`config.mk`:
```
export PLATFORM = asap7
export DESIGN_NAME = cpu_core_mc
export DESIGN_NICKNAME = d
export VERILOG_FILES = /design/src/rtl/cpu_core_mc.sv
export SDC_FILE = /design/constraint.sdc
export NUM_CORES = 1
export LEC_CHECK = 0
export BUFFER_PORTS_ARGS = -buffer_cell BUFx2_ASAP7_75t_R
export CORE_MARGIN = 1.5
export CORE_UTILIZATION = 43
export CORNER = TC
export CTS_CLUSTER_DIAMETER = 20
export DETAILED_ROUTE_END_ITERATION = 8
export MAX_ROUTING_LAYER = M5
export PLACE_DENSITY_LB_ADDON = 0.12
export SYNTH_ARGS = -nofsm -noshare
export SYNTH_HDL_FRONTEND = slang
export SYNTH_SLANG_ARGS = --single-unit
```
`constraint.sdc`:
```
# times in ps, capacitances in fF
create_clock -name clk -period 1170 [get_ports clk]
set_clock_uncertainty 20 [all_clocks]
set_input_delay 234 -clock clk [delete_from_list [all_inputs] [get_ports clk]]
set_output_delay 234 -clock clk [all_outputs]
set_load 2 [all_outputs]
```
`src/rtl/cpu_core_mc.sv`:
```
// Multi-cycle accumulator CPU: A/B registers, ALU, Z/N/C/V flags, PC with conditional jumps.
// Latency: 2 cycles per instruction (FETCH+EXEC) plus one cycle per instruction-memory wait state.
// Backpressure: imem_req holds with a stable imem_addr until imem_ack; ack outside FETCH is ignored.
module cpu_core_mc #(
    parameter int DATA_W = 8,
    parameter int PC_W   = 8,
    parameter int OPC_W  = 7
) (
    input  logic                      clk,
    input  logic                      rst_n,
    output logic [PC_W-1:0]           imem_addr,
    output logic                      imem_req,
    input  logic                      imem_ack,
    input  logic [OPC_W+DATA_W:0]     imem_data,
    output logic [DATA_W-1:0]         reg_a,
    output logic [DATA_W-1:0]         reg_b,
    output logic [3:0]                flags,
    output logic [DATA_W-1:0]         alu_out,
    output logic                      retired,
    output logic                      halted
);
    localparam int INSTR_W = OPC_W + 1 + DATA_W;
    localparam int MSB     = DATA_W - 1;

    typedef enum logic [1:0] {ST_FETCH, ST_EXEC, ST_HALT} state_t;
    typedef enum logic [3:0] {
        ALU_NONE, ALU_PASS, ALU_ADD, ALU_SUB, ALU_AND,
        ALU_OR, ALU_XOR, ALU_NOT, ALU_SHL, ALU_SHR
    } alu_op_t;

    state_t              state_q, state_d;
    logic [PC_W-1:0]     pc_q, pc_d;
    logic [DATA_W-1:0]   a_q, a_d, b_q, b_d;
    logic [3:0]          flags_q, flags_d;
    logic [INSTR_W-1:0]  ir_q, ir_d;
    logic                imem_req_q, imem_req_d;
    logic                retired_q, retired_d;
    logic                halted_q, halted_d;

    // Instruction fields; the reserved bit between opcode and K carries no meaning
    logic [OPC_W-1:0]    opc;
    logic [DATA_W-1:0]   k;
    logic                rsv_unused;
    assign opc        = ir_q[INSTR_W-1 -: OPC_W];
    assign k          = ir_q[DATA_W-1:0];
    assign rsv_unused = ir_q[DATA_W];

    // Decoded controls
    int                  op_i;
    int                  grp;
    logic [1:0]          sub;
    alu_op_t             alu_op;
    logic [DATA_W-1:0]   x, y;
    logic                wr_a, wr_b, wr_f, jmp, is_hlt;

    // ALU results
    logic [DATA_W-1:0]   res;
    logic [DATA_W:0]     wide;
    logic                c_new, v_new;

    // Decode: opcodes 0x00-0x23 come in groups of four sharing one operation;
    // binary groups are {A=A op B, B=B op A, A=A op K, B=B op K},
    // unary groups are {A=f(A), A=f(B), B=f(A), B=f(B)}
    always_comb begin
        op_i   = int'(opc);
        grp    = op_i >> 2;
        sub    = opc[1:0];
        alu_op = ALU_NONE;
        x      = a_q;
        y      = b_q;
        wr_a   = 1'b0;
        wr_b   = 1'b0;
        wr_f   = 1'b0;
        jmp    = 1'b0;
        is_hlt = 1'b0;
        if (op_i <= 32'h13 || (op_i >= 32'h18 && op_i <= 32'h1B)) begin
            x    = sub[0] ? b_q : a_q;
            y    = sub[1] ? k : (sub[0] ? a_q : b_q);
            wr_a = !sub[0];
            wr_b = sub[0];
            wr_f = (grp != 0);
            case (grp)
                0:       alu_op = ALU_PASS;
                1:       alu_op = ALU_ADD;
                2:       alu_op = ALU_SUB;
                3:       alu_op = ALU_AND;
                4:       alu_op = ALU_OR;
                default: alu_op = ALU_XOR;
            endcase
        end else if (op_i <= 32'h23) begin
            x    = sub[0] ? b_q : a_q;
            wr_a = !sub[1];
            wr_b = sub[1];
            wr_f = 1'b1;
            case (grp)
                5:       alu_op = ALU_NOT;
                7:       alu_op = ALU_SHL;
                default: alu_op = ALU_SHR;
            endcase
        end else begin
            case (op_i)
                32'h24: begin x = b_q; y = DATA_W'(1); alu_op = ALU_ADD; wr_b = 1'b1; wr_f = 1'b1; end
                32'h25: begin x = a_q; y = b_q; alu_op = ALU_SUB; wr_f = 1'b1; end
                32'h26: begin x = a_q; y = k;   alu_op = ALU_SUB; wr_f = 1'b1; end
                32'h27: jmp = 1'b1;
                32'h28: jmp = flags_q[3];
                32'h29: jmp = !flags_q[3];
                32'h2A: jmp = flags_q[1];
                32'h2B: jmp = flags_q[2] ^ flags_q[0];
                32'h2D: is_hlt = 1'b1;
                default: ;
            endcase
        end
    end

    // ALU: arithmetic carries out through the extra bit of wide; SUB carry is the borrow
    always_comb begin
        res   = '0;
        wide  = '0;
        c_new = 1'b0;
        v_new = 1'b0;
        case (alu_op)
            ALU_PASS: res = y;
            ALU_ADD: begin
                wide  = {1'b0, x} + {1'b0, y};
                res   = wide[MSB:0];
                c_new = wide[DATA_W];
                v_new = (x[MSB] == y[MSB]) && (res[MSB] != x[MSB]);
            end
            ALU_SUB: begin
                wide  = {1'b0, x} - {1'b0, y};
                res   = wide[MSB:0];
                c_new = wide[DATA_W];
                v_new = (x[MSB] != y[MSB]) && (res[MSB] != x[MSB]);
            end
            ALU_AND: res = x & y;
            ALU_OR:  res = x | y;
            ALU_XOR: res = x ^ y;
            ALU_NOT: res = ~x;
            ALU_SHL: begin res = {x[MSB-1:0], 1'b0}; c_new = x[MSB]; end
            ALU_SHR: begin res = {1'b0, x[MSB:1]};   c_new = x[0];   end
            default: ;
        endcase
    end

    // Next state: FETCH waits for ack, EXEC commits results, HALT freezes everything
    always_comb begin
        state_d    = state_q;
        pc_d       = pc_q;
        a_d        = a_q;
        b_d        = b_q;
        flags_d    = flags_q;
        ir_d       = ir_q;
        imem_req_d = imem_req_q;
        retired_d  = 1'b0;
        halted_d   = halted_q;
        case (state_q)
            ST_FETCH: begin
                imem_req_d = 1'b1;
                if (imem_req_q && imem_ack) begin
                    ir_d       = imem_data;
                    state_d    = ST_EXEC;
                    imem_req_d = 1'b0;
                    retired_d  = 1'b1;
                end
            end
            ST_EXEC: begin
                if (wr_a) a_d = res;
                if (wr_b) b_d = res;
                if (wr_f) flags_d = {(res == '0), res[MSB], c_new, v_new};
                pc_d = jmp ? PC_W'(k) : pc_q + PC_W'(1);
                if (is_hlt) begin
                    state_d    = ST_HALT;
                    halted_d   = 1'b1;
                    imem_req_d = 1'b0;
                end else begin
                    state_d    = ST_FETCH;
                    imem_req_d = 1'b1;
                end
            end
            ST_HALT: imem_req_d = 1'b0;
            default: state_d = ST_FETCH;
        endcase
    end

    // Architectural state and registered outputs
    always_ff @(posedge clk or negedge rst_n) begin
        if (!rst_n) begin
            state_q    <= ST_FETCH;
            pc_q       <= '0;
            a_q        <= '0;
            b_q        <= '0;
            flags_q    <= '0;
            ir_q       <= '0;
            imem_req_q <= 1'b0;
            retired_q  <= 1'b0;
            halted_q   <= 1'b0;
        end else begin
            state_q    <= state_d;
            pc_q       <= pc_d;
            a_q        <= a_d;
            b_q        <= b_d;
            flags_q    <= flags_d;
            ir_q       <= ir_d;
            imem_req_q <= imem_req_d;
            retired_q  <= retired_d;
            halted_q   <= halted_d;
        end
    end

    assign imem_addr = pc_q;
    assign imem_req  = imem_req_q;
    assign reg_a     = a_q;
    assign reg_b     = b_q;
    assign flags     = flags_q;
    assign alu_out   = (state_q == ST_EXEC) ? res : '0;
    assign retired   = retired_q;
    assign halted    = halted_q;
endmodule

```
==> results of run 1 <==
[layout make-up]
type	count	area (um2)	share of cell area, %
Clock buffer	6	0.714	1.01
Clock inverter	2	0.160	0.226
Inverter	59	2.71	3.83
Multi-Input combinational cell	369	40.2	56.8
Sequential cell	48	18.2	25.7
Tap cell	88	2.57	3.62
Tie cell	48	2.10	2.96
Timing Repair Buffer	57	4.17	5.89
[cell families (layout without fill, tap and decap cells)]
family	Yosys count	count (layout)	share of synthesized area [%]
compound gates	201	201	35.6
simple gates	138	138	19.5
buf+inv	97	124	9.16
flops	48	48	28.3
xor+xnor	19	19	4.83
fa+ha+maj	11	11	2.58
other cells	1	48	0.0680
[critical path, stage by stage, from the launching register on]
cell	delay, ps
DFFASRHQNx1_ASAP7_75t_R	104
INVx1_ASAP7_75t_R	34
OR5x1_ASAP7_75t_R	100
OAI21x1_ASAP7_75t_R	81
AO21x1_ASAP7_75t_R	67
INVx2_ASAP7_75t_R	27
FAx1_ASAP7_75t_R	35
INVx1_ASAP7_75t_R	20
FAx1_ASAP7_75t_R	33
MAJx2_ASAP7_75t_R	36
OA211x2_ASAP7_75t_R	28
OA31x2_ASAP7_75t_R	35
XNOR2x1_ASAP7_75t_R	25
AO211x2_ASAP7_75t_R	30
AO21x2_ASAP7_75t_R	22
AND2x2_ASAP7_75t_R	22
BUFx2_ASAP7_75t_R	21
[routing by layer]
metal  GRT usage (%)  up-vias  share of wire (%)
M4              2.14       47                8.7
M2              20.2     2900                 40
M6                 -        0                  0
M5              1.75        0                2.8
M7                 -        -                  0
M3              16.0      319                 48
M1                 -     1897                  -
[placed cells by master (no fill, tap or decap), types with 3 or more instances in the layout]
cell type and n:
BUFx4_ASAP7_75t_R 5, AOI22x1_ASAP7_75t_R 9, XOR2x2_ASAP7_75t_R 4, OA21x2_ASAP7_75t_R 35, OA222x2_ASAP7_75t_R 7, AO32x1_ASAP7_75t_R 11
TIEHIx1_ASAP7_75t_R 48, OR2x2_ASAP7_75t_R 7, OAI21x1_ASAP7_75t_R 13, OR5x1_ASAP7_75t_R 3, AND2x2_ASAP7_75t_R 28, XNOR2x1_ASAP7_75t_R 4
AO221x1_ASAP7_75t_R 9, AO21x1_ASAP7_75t_R 64, OAI22x1_ASAP7_75t_R 5, INVx1_ASAP7_75t_R 55, NOR2x1_ASAP7_75t_R 33, AND3x1_ASAP7_75t_R 3
INVx4_ASAP7_75t_R 3, AOI211x1_ASAP7_75t_R 5, OA211x2_ASAP7_75t_R 21, BUFx2_ASAP7_75t_R 56, OR3x1_ASAP7_75t_R 12, DFFASRHQNx1_ASAP7_75t_R 48
OR4x1_ASAP7_75t_R 7, XNOR2x2_ASAP7_75t_R 11, AOI21x1_ASAP7_75t_R 13, NAND2x1_ASAP7_75t_R 39, MAJx2_ASAP7_75t_R 8, FAx1_ASAP7_75t_R 3
[power groups by stage]
stage               Sequential (mW)  Combinational, mW  Clock [mW]
floorplan                    0.0917              0.375           0
global placement              0.101              0.415           0
detailed placement            0.102              0.418           0
CTS                           0.100              0.419      0.0294
global route                  0.102              0.437      0.0305
finish                        0.100              0.419      0.0292
[worst max-delay path by stage]
stage               startpoint    endpoint  slack, ps
CTS                   ir_q[12]  alu_out[7]        130
finish                ir_q[12]  alu_out[7]        125
global route          ir_q[12]  alu_out[7]         97
floorplan             ir_q[15]  alu_out[7]        372
detailed placement    ir_q[12]  alu_out[7]        199
global placement      ir_q[12]  alu_out[7]        205
[flip-flops by register name, indices dropped and copies added, names as in the netlist]
register and flops:
ir_q 15, state_q 2, reg_b 8, retired 1, imem_req 1, halted 1, reg_a 8, imem_addr 8
flags 4
==> out/results.md, run 1 <==
| Result | Reported | Unit |
|---|---|---|
| Post-synth ARST share | 100 | % |
| Top-count cell post-synth | AO21x1_ASAP7_75t_R | - |
| Number of library cell types mapped by synthesis | 44 | - |
| Number of clock sinks | 48 | - |
| TritonRoute pass-1 iters | 4 | - |
| Cell area after synthesis | 64.3 | um2 |
| CTS max path bufs | 2 | - |
| Hold-fix buffers, CTS | 0 | - |
| Lkg Pwr | 47.4 | nW |
| Worst EP arrival | 791 | ps |
| I/O Buffers | 56 | - |
| I/O pins | 58 | - |
| Leading cell types by count after synthesis | AO21x1_ASAP7_75t_R (64), INVx1_ASAP7_75t_R (55), DFFASRHQNx1_ASAP7_75t_R (48) | - |
| Yosys top cell area share | 28.3 | % |
| Crit path kind | reg -> out | - |
| Post-Syn Instances | 515 | - |
| Area growth from synthesis to layout | 10.1 | % |
| Max Clock Freq | 957 | MHz |
| Total power after layout | 0.549 | mW |
| Wire length of the first global-routing pass | 2440 | um |
| Launch instance of the worst min-delay path | halted | - |
| Starting Density | 44.4 | % |
| Startpoint of the worst-slack reg-to-reg timing path | ir_q[12] | - |
| # DRC | 0 | - |
| Maximum VDD drop | 1.54 | mV |
| Pin count of the biggest net entering global routing | 49 | - |
| GRT Residual Overflow | 0 | - |
| Most area-hungry cell type in the Yosys netlist | DFFASRHQNx1_ASAP7_75t_R | - |
| Post-placement cell count | 669 | - |
| DIE AREA | 232 | um2 |
| Clock Tree Root | BUFx4_ASAP7_75t_R | - |
| Area post-placement | 69.9 | um2 |
| Max-slew headroom | 16.0 | % |
| Endpoint class of the critical path | output pin | - |
| M3 routed WL | 765 | um |
| DP Worst Slack | 199 | ps |
| All-layer global routing usage | 10.7 | % |
| Crit-path max FO | 18 | - |
| Final ANT Viol Nets | 0 | - |
| Chip width | 15.2 | um |
| Tightest Hold Check Type | reg -> reg | - |
| Status | completed | - |
| Via count of the first global-routing pass | 4503 | - |
| Power density normalized to cell area | 7750 | nW/um2 |
| Number of cells upsized or downsized after cts | 0 | - |
| Gpl congestion | 0.663 | - |
| Number of setup violations in the final report | 0 | - |
| Mean cell area of the mapped netlist | 0.125 | um2 |
| Final Max Tran Viols | 0 | - |
| Reg2Reg Depth | 15 | - |
| Reported max-cap violation count | 0 | - |
| R2r endpoint | flags[3] | - |
| Part of the total power dissipated in the clock network | 5.3 | % |
| Final HPWL from detailed placement | 1230 | um |
| Proportion of power drawn by flip-flops and latches | 18.3 | % |
| Critical Path Source Type | register | - |
| TritonCTS clock tree | built | - |
| Required time at the endpoint of the critical path | 916 | ps |
| Finished Layout Cells | 677 | - |
| M2 WL | 644 | um |
| Register clock-pin slew on the reported worst setup and hold paths | 29 | ps |
| Sw Share | 48.6 | % |
| Number of H-tree levels | 2 | - |
| Height of the die | 15.2 | um |
| Least setup slack across all paths after layout | 125 | ps |
| Net count reported at finish | 610 | - |
| Antenna fix cells | 0 | - |
| Share of final-layout standard cells stronger than drive strength 1 | 33.6 | % |
| Sequential element share of the synthesized area | 28.3 | % |
| Core utilization of the finished layout | 48.8 | % |
| Sum of negative setup slack | 0 | ps |
| Setup repair bufs after CTS | 0 | - |
| Number of core rows | 44 | - |
| Total number of vias | 5163 | - |
| Time the worst path needs with I/O delays and setup | 1045 | ps |
| Core region area | 145 | um2 |
| Post-detailed-routing wire length | 1600 | um |
| Net switching power figure | 0.266 | mW |
| Most instantiated flip-flop cell in the synthesis netlist | DFFASRHQNx1_ASAP7_75t_R | - |
| Fill cells | 773 | - |
| Internal portion of total power | 0.282 | mW |
| First-iteration detailed-routing DRC count | 156 | - |
| Setup slack on the worst flop-to-flop path | 406 | ps |
| Insertion delay of the later-clocked pin in the worst-skew pair | 59 | ps |
| Slew at the pin closest to its max-slew limit | 269 | ps |
| M4 WL post-DR | 139 | um |
| Min-Delay Path Depth | 1 | - |
| Ratio of final minimum period to clock period | 89.4 | % |
| Synth warnings | 1 | - |
| Mean routed wirelength per cell | 2.36 | um |
| Endpoint of the worst hold path | halted | - |
| Finished Cell Area | 70.8 | um2 |
| Largest cells by area after synthesis | DFFASRHQNx1_ASAP7_75t_R (28%), AO21x1_ASAP7_75t_R (8.7%), OA21x2_ASAP7_75t_R (5.6%) | - |
| RSZ-0062 raised after global routing | no | - |
| Final Hold Vio Count | 0 | - |
| Number of buffers created by CTS | 5 | - |
| Number of flip-flops and latches in the synthesized netlist | 48 | - |
| Via density per instance | 7.63 | - |
| Worst hold slack | 35.3 | ps |
| Combinational share of power | 76.4 | % |
(Power assumes the default switching activity.)
==> inputs of run 2 (changes only) <==
- ABC_AREA: not set -> 1
- BUFFER_PORTS_ARGS: -buffer_cell BUFx2_ASAP7_75t_R -> -buffer_cell BUFx3_ASAP7_75t_R
==> run 2 against run 1 <==
Synthesized cell count is 32% higher; critical endpoint unchanged; largest cell class unchanged; count of clock-buffer cells in the layout is 1 higher; final area is 24% higher.
==> out/results.md, run 2 <==
| Result | Reported | Unit |
|---|---|---|
| Status | completed | - |
| Reg2Reg Depth | 18 | - |
| Number of core rows | 49 | - |
| R2r endpoint | flags[3] | - |
| Worst EP arrival | 772 | ps |
| Number of buffers created by CTS | 5 | - |
| Synth warnings | 1 | - |
| Number of flip-flops in the largest register | 15 | - |
| Endpoint of the worst hold path | halted | - |
| Insertion delay of the later-clocked pin in the worst-skew pair | 60 | ps |
| Net count reported at finish | 787 | - |
| Post-detailed-routing wire length | 1930 | um |
| Area growth from synthesis to layout | 10.2 | % |
| Crit path kind | reg -> out | - |
| Max Clock Freq | 975 | MHz |
| Clock Tree Root | BUFx4_ASAP7_75t_R | - |
| Number of clock sinks | 48 | - |
| GRT Residual Overflow | 0 | - |
| Startpoint of the worst-slack reg-to-reg timing path | ir_q[14] | - |
| Sum of negative setup slack | 0 | ps |
| Reg with most FFs | ir_q | - |
| Max stage delay cell, worst path | INVx1_ASAP7_75t_R | - |
| Top-count cell post-synth | NOR2x1_ASAP7_75t_R | - |
| Via density per instance | 6.92 | - |
| Number of flip-flops and latches in the synthesized netlist | 48 | - |
| Final HPWL from detailed placement | 1570 | um |
| Register clock-pin slew on the reported worst setup and hold paths | 30 | ps |
| Leading cell types in the layout, fill and taps excluded | NOR2x1_ASAP7_75t_R (117), INVx1_ASAP7_75t_R (82), NAND2x1_ASAP7_75t_R (81) | - |
| Crit-path max FO | 13 | - |
| Wire length of the first global-routing pass | 3020 | um |
| Min-Delay Path Depth | 1 | - |
| Final Max Tran Viols | 0 | - |
| Number of cells upsized or downsized after cts | 0 | - |
| Post-synth ARST share | 100 | % |
| RSZ-0062 raised after global routing | no | - |
| Largest cells by area after synthesis | DFFASRHQNx1_ASAP7_75t_R (23%), NOR2x1_ASAP7_75t_R (13%), OAI21x1_ASAP7_75t_R (10%) | - |
| Combined area of the multi-input logic cells | 54.7 | um2 |
| Most common cell after layout, fill and taps aside | NOR2x1_ASAP7_75t_R | - |
| Slew at the pin closest to its max-slew limit | 193 | ps |
| Total number of vias | 5975 | - |
| Cell area after synthesis | 79.7 | um2 |
| CTS max path bufs | 2 | - |
| Time the worst path needs with I/O delays and setup | 1026 | ps |
| Longest individual stage delay on the worst path | 98 | ps |
| Parity-gate share of the synthesized area counting xor and xnor cells | 2.25 | % |
| Endpoint class of the critical path | output pin | - |
| Tightest Hold Check Type | reg -> reg | - |
| First-iteration detailed-routing DRC count | 126 | - |
| Height of the die | 16.6 | um |
| Reported max-cap violation count | 0 | - |
| Simple logic cell fraction of the synthesized area | 35.3 | % |
| Number of library cell types mapped by synthesis | 41 | - |
| Compound-gate portion of the synthesized area | 30.0 | % |
| Final Hold Vio Count | 0 | - |
| Starting Density | 44.5 | % |
| Mean cell area of the mapped netlist | 0.117 | um2 |
| Final ANT Viol Nets | 0 | - |
| Setup repair bufs after CTS | 0 | - |
| TritonRoute pass-1 iters | 4 | - |
| Dominant combinational cell family by area after synthesis | simple AND/OR/NAND/NOR gates | - |
| Adder and majority cell fraction of the synthesized area | 1.10 | % |
| Via count of the first global-routing pass | 5525 | - |
| Launch instance of the worst min-delay path | halted | - |
| Leading cell types by count after synthesis | NOR2x1_ASAP7_75t_R (117), INVx1_ASAP7_75t_R (82), NAND2x1_ASAP7_75t_R (81) | - |
| I/O Buffers | 56 | - |
| Chip width | 16.6 | um |
| Gpl congestion | 0.672 | - |
| Mean routed wirelength per cell | 2.23 | um |
| Number of setup violations in the final report | 0 | - |
| Cells along the critical path | NAND2x2 > AOI21x1 > INVx1 > OR3x1 > OAI21x1 > NOR2x1 > FAx1 > INVx1 > FAx1 > NOR2x2 > OAI21x1 > NOR2x1 > AOI21x1 > AND2x2 > OAI21x1 > INVx2 > NAND2x1 > AND2x4 > BUFx3 | - |
| Most area-hungry cell type in the Yosys netlist | DFFASRHQNx1_ASAP7_75t_R | - |
| DIE AREA | 276 | um2 |
| Critical Path Source Type | register | - |
| Antenna fix cells | 0 | - |
| Combined flip-flop and latch cell area | 18.2 | um2 |
| Hold-fix buffers, CTS | 0 | - |
| Core region area | 179 | um2 |
| Yosys top cell area share | 22.8 | % |
| TritonCTS clock tree | built | - |
| Number of H-tree levels | 2 | - |
| Required time at the endpoint of the critical path | 916 | ps |
| Share of final-layout standard cells stronger than drive strength 1 | 20.6 | % |
| Sequential element share of the synthesized area | 22.8 | % |
| I/O pins | 58 | - |
| Fill cells | 1018 | - |
| Max-slew headroom | 39.7 | % |
| Cell occurring most often along the worst timing path | OAI21x1_ASAP7_75t_R | - |
| Pin count of the biggest net entering global routing | 49 | - |
| # DRC | 0 | - |
| Post-Syn Instances | 679 | - |
| All-layer global routing usage | 11.1 | % |
| Most instantiated flip-flop cell in the synthesis netlist | DFFASRHQNx1_ASAP7_75t_R | - |
| Ratio of final minimum period to clock period | 87.7 | % |
| Setup slack on the worst flop-to-flop path | 445 | ps |
[run 2: changes by cell type after synthesis, moves of 19 or more]
cell / delta
AOI21x1_ASAP7_75t_R: +26
OA211x2_ASAP7_75t_R: -19
OA21x2_ASAP7_75t_R: -26
NOR2x1_ASAP7_75t_R: +84
NAND2x1_ASAP7_75t_R: +42
INVx1_ASAP7_75t_R: +27
OAI21x1_ASAP7_75t_R: +58
[run 2: metrics by stage]
step                cells  setup slack (ps)  cell area (um2)  util (%)  hold slack, ps
floorplan             726               369             81.8         -            33.8
global placement      856               219             87.0      48.5            35.6
detailed placement    856               217             87.0      48.5            36.9
CTS                   864               147             87.9      49.0            36.0
global route          864               111             87.9      49.0            38.4
finish                864               144             87.9      49.0            35.6
[run 2: metal layers]
metal | routed length [um] | GRT usage, %
M2 | 765 | 19.6
M3 | 999 | 18.1
M4 | 117 | 1.58
M5 | 46 | 1.62
M6 | 0 | -
M7 | 0 | -
[run 2: how the worst max path moves through the flow]
stage,start,endpoint,slack (ps),cells past startpoint
after global placement,ir_q[11],alu_out[7],219,19
after floorplan,ir_q[14],alu_out[7],369,19
after global routing,ir_q[14],alu_out[7],111,19
final,ir_q[14],alu_out[7],144,19
after detailed placement,ir_q[11],alu_out[7],217,19
after CTS,ir_q[11],alu_out[7],147,19
[run 2: area by class of cell]
class	instances	share of cell area, %
Clock buffer	7	0.863
Clock inverter	1	0.0996
Inverter	90	4.70
Multi-Input combinational cell	515	62.3
Sequential cell	48	20.7
Tap cell	98	3.25
Tie cell	48	2.39
Timing Repair Buffer	57	5.68
[run 2: worst max-delay path: cells and delay by family, from the launching register on]
family / cells / cell delay, ps
AND/OR/NAND/NOR: 8 / 222
AO/OA/AOI/OAI: 5 / 159
buffers and inverters: 4 / 153
flip-flops: 1 / 92
adder cells (fa/ha/maj): 2 / 77
[run 2: cell families (layout without fill, tap and decap cells)]
kind of cell	Yosys count	count (layout)
AOI/OAI and AO/OA	213	213
xor gates and xnor gates	11	11
adders and majority gates	5	5
buffers and inverters	115	155
DFF	48	48
other	1	48
and+or+nand+nor	286	286
Power of run 2 is not shown: default switching activity piles up to over one toggle a cycle in this logic, so the estimate is an artifact.
==> inputs of run 3 (changes only) <==
- CELL_PAD_IN_SITES_DETAIL_PLACEMENT: not set -> 2
- CELL_PAD_IN_SITES_GLOBAL_PLACEMENT: not set -> 2
- CORE_UTILIZATION: 43 -> 42
- SKIP_LAST_GASP: not set -> 1
==> run 3 against run 2 <==
Global-route usage rose by 1.3 points; non-clock buffer count grew 1; register-to-register slack about the same; count of clock-buffer cells in the layout fell by 2; worst setup slack worse by 2.4 ps; hold slack worse by 1.3 ps; die area is 1.9% higher; flip-flop and latch count is the same; core utilization is 1.4 points lower; final cell count rose by 0.35%; sequential share of layout area fell by 0.065 points; final area up 0.32%; highest routed layer unchanged.
==> out/results.md, run 3 (same netlist as run 2, synthesis figures left out) <==
| Result | Reported | Unit |
|---|---|---|
| Top Family by Delay on Critical Path | simple AND/OR/NAND/NOR gates | - |
| Number of clock sinks | 48 | - |
| Final Max Tran Viols | 0 | - |
| Status | completed | - |
| Pin count of the biggest net entering global routing | 49 | - |
| Share of final-layout standard cells stronger than drive strength 1 | 20.7 | % |
| Max stage delay cell, worst path | NAND3x1_ASAP7_75t_R | - |
| Gpl congestion | 0.600 | - |
| Wire length of the first global-routing pass | 3370 | um |
| Fill cells | 1322 | - |
| Total number of vias | 6091 | - |
| Post-detailed-routing wire length | 2170 | um |
| All-layer global routing usage | 12.3 | % |
| Via density per instance | 7.03 | - |
| Number of setup violations in the final report | 0 | - |
| Endpoint class of the critical path | output pin | - |
| Number of cells upsized or downsized after cts | 0 | - |
| Combined area of the multi-input logic cells | 54.7 | um2 |
| Critical Path Source Type | register | - |
| Hold-fix buffers, CTS | 0 | - |
| Max-slew headroom | 38.9 | % |
| # DRC | 0 | - |
| TritonRoute pass-1 iters | 3 | - |
| Insertion delay of the later-clocked pin in the worst-skew pair | 62 | ps |
| Tightest Hold Check Type | reg -> reg | - |
| Leading cell types in the layout, fill and taps excluded | NOR2x1_ASAP7_75t_R (117), INVx1_ASAP7_75t_R (82), NAND2x1_ASAP7_75t_R (81) | - |
| Max Clock Freq | 972 | MHz |
| M4 WL post-DR | 120 | um |
| Cell occurring most often along the worst timing path | OAI21x1_ASAP7_75t_R | - |
| Clock Tree Root | BUFx4_ASAP7_75t_R | - |
| Chip width | 16.8 | um |
| Combined flip-flop and latch cell area | 18.2 | um2 |
| Final Hold Vio Count | 0 | - |
| Cells along the critical path | NAND3x1 > NOR2x2 > NOR2x1 > OAI21x1 > OAI21x1 > NOR2x1 > FAx1 > INVx1 > FAx1 > NOR2x2 > OAI21x1 > NOR2x1 > AOI21x1 > AND2x2 > OAI21x1 > INVx2 > NAND2x1 > AND2x4 > BUFx3 | - |
| Area growth from synthesis to layout | 10.6 | % |
| Reported max-cap violation count | 0 | - |
| Slew at the pin closest to its max-slew limit | 196 | ps |
| Number of flip-flops in the largest register | 15 | - |
| Worst EP arrival | 775 | ps |
| Crit path kind | reg -> out | - |
| I/O pins | 58 | - |
| TritonCTS clock tree | built | - |
| Net count reported at finish | 788 | - |
| Mean routed wirelength per cell | 2.51 | um |
| Time the worst path needs with I/O delays and setup | 1029 | ps |
| Number of core rows | 50 | - |
| Final HPWL from detailed placement | 1780 | um |
| Setup slack on the worst flop-to-flop path | 446 | ps |
| Antenna fix cells | 0 | - |
| Required time at the endpoint of the critical path | 916 | ps |
| Reg with most FFs | ir_q | - |
| GRT Residual Overflow | 0 | - |
| DIE AREA | 281 | um2 |
| Longest individual stage delay on the worst path | 104 | ps |
| M2 WL | 887 | um |
| Most common cell after layout, fill and taps aside | NOR2x1_ASAP7_75t_R | - |
| Number of H-tree levels | 2 | - |
| Ratio of final minimum period to clock period | 87.9 | % |
| Sum of negative setup slack | 0 | ps |
| Starting Density | 43.0 | % |
| CTS max path bufs | 2 | - |
| Height of the die | 16.8 | um |
| Final ANT Viol Nets | 0 | - |
| Core region area | 185 | um2 |
| Crit-path max FO | 14 | - |
| I/O Buffers | 56 | - |
| Setup repair bufs after CTS | 0 | - |
| First-iteration detailed-routing DRC count | 75 | - |
| Number of buffers created by CTS | 5 | - |
| Via count of the first global-routing pass | 6076 | - |
| WP buf/inv | 3 | - |
| RSZ-0062 raised after global routing | no | - |
| Register clock-pin slew on the reported worst setup and hold paths | 32 | ps |
| M3 routed WL | 1140 | um |
==> run 3: changes by cell type in the layout (fill, tap and decap cells not counted), sizes merged <==
cell / delta
CKINVDC: +1
BUF: -1
INV: +1
==> run 3: path summary, 6_finish.rpt <==
check                      cells after the start    endpoint      from
max                                           19  alu_out[7]  ir_q[13]
min                                            1      halted    halted
max reg2reg                                   18    flags[3]  ir_q[13]
min reg2reg                                    1      halted    halted
max in group asynchronous                      1    ir_q[11]     rst_n
min in group asynchronous                      1    ir_q[12]     rst_n
==> run 3: per-stage QoR <==
stage               hold slack, ps  utilization [%]  cell area [um2]  std cells  worst slack (ps)
floorplan                     33.8                -             81.8        726               369
global placement              35.7             47.1             87.2        859               223
detailed placement            36.1             47.1             87.2        859               212
CTS                           34.9             47.6             88.1        867               138
global route                  36.4             47.6             88.1        867               103
finish                        34.3             47.6             88.1        867               141
==> run 3: layout make-up <==
cell class | instances | share of cell area (%)
tie cells | 48 | 2.38
flip-flops and latches | 48 | 20.6
well taps | 100 | 3.31
inverters | 90 | 4.68
multi-input cells | 515 | 62.1
clock inverters | 3 | 0.529
clock buffers | 5 | 0.579
repair buffers | 58 | 5.76
==> run 3: routing by layer <==
metal | up-vias | GRT usage [%] | part of all wire (%)
M2 | 3534 | 21.4 | 41
M4 | 26 | 1.74 | 5.5
M6 | 0 | - | 0
M5 | 0 | 1.19 | 1.4
M7 | - | - | 0
M3 | 210 | 21.1 | 52
M1 | 2321 | - | -
Power of run 3 is left out for the same reason.
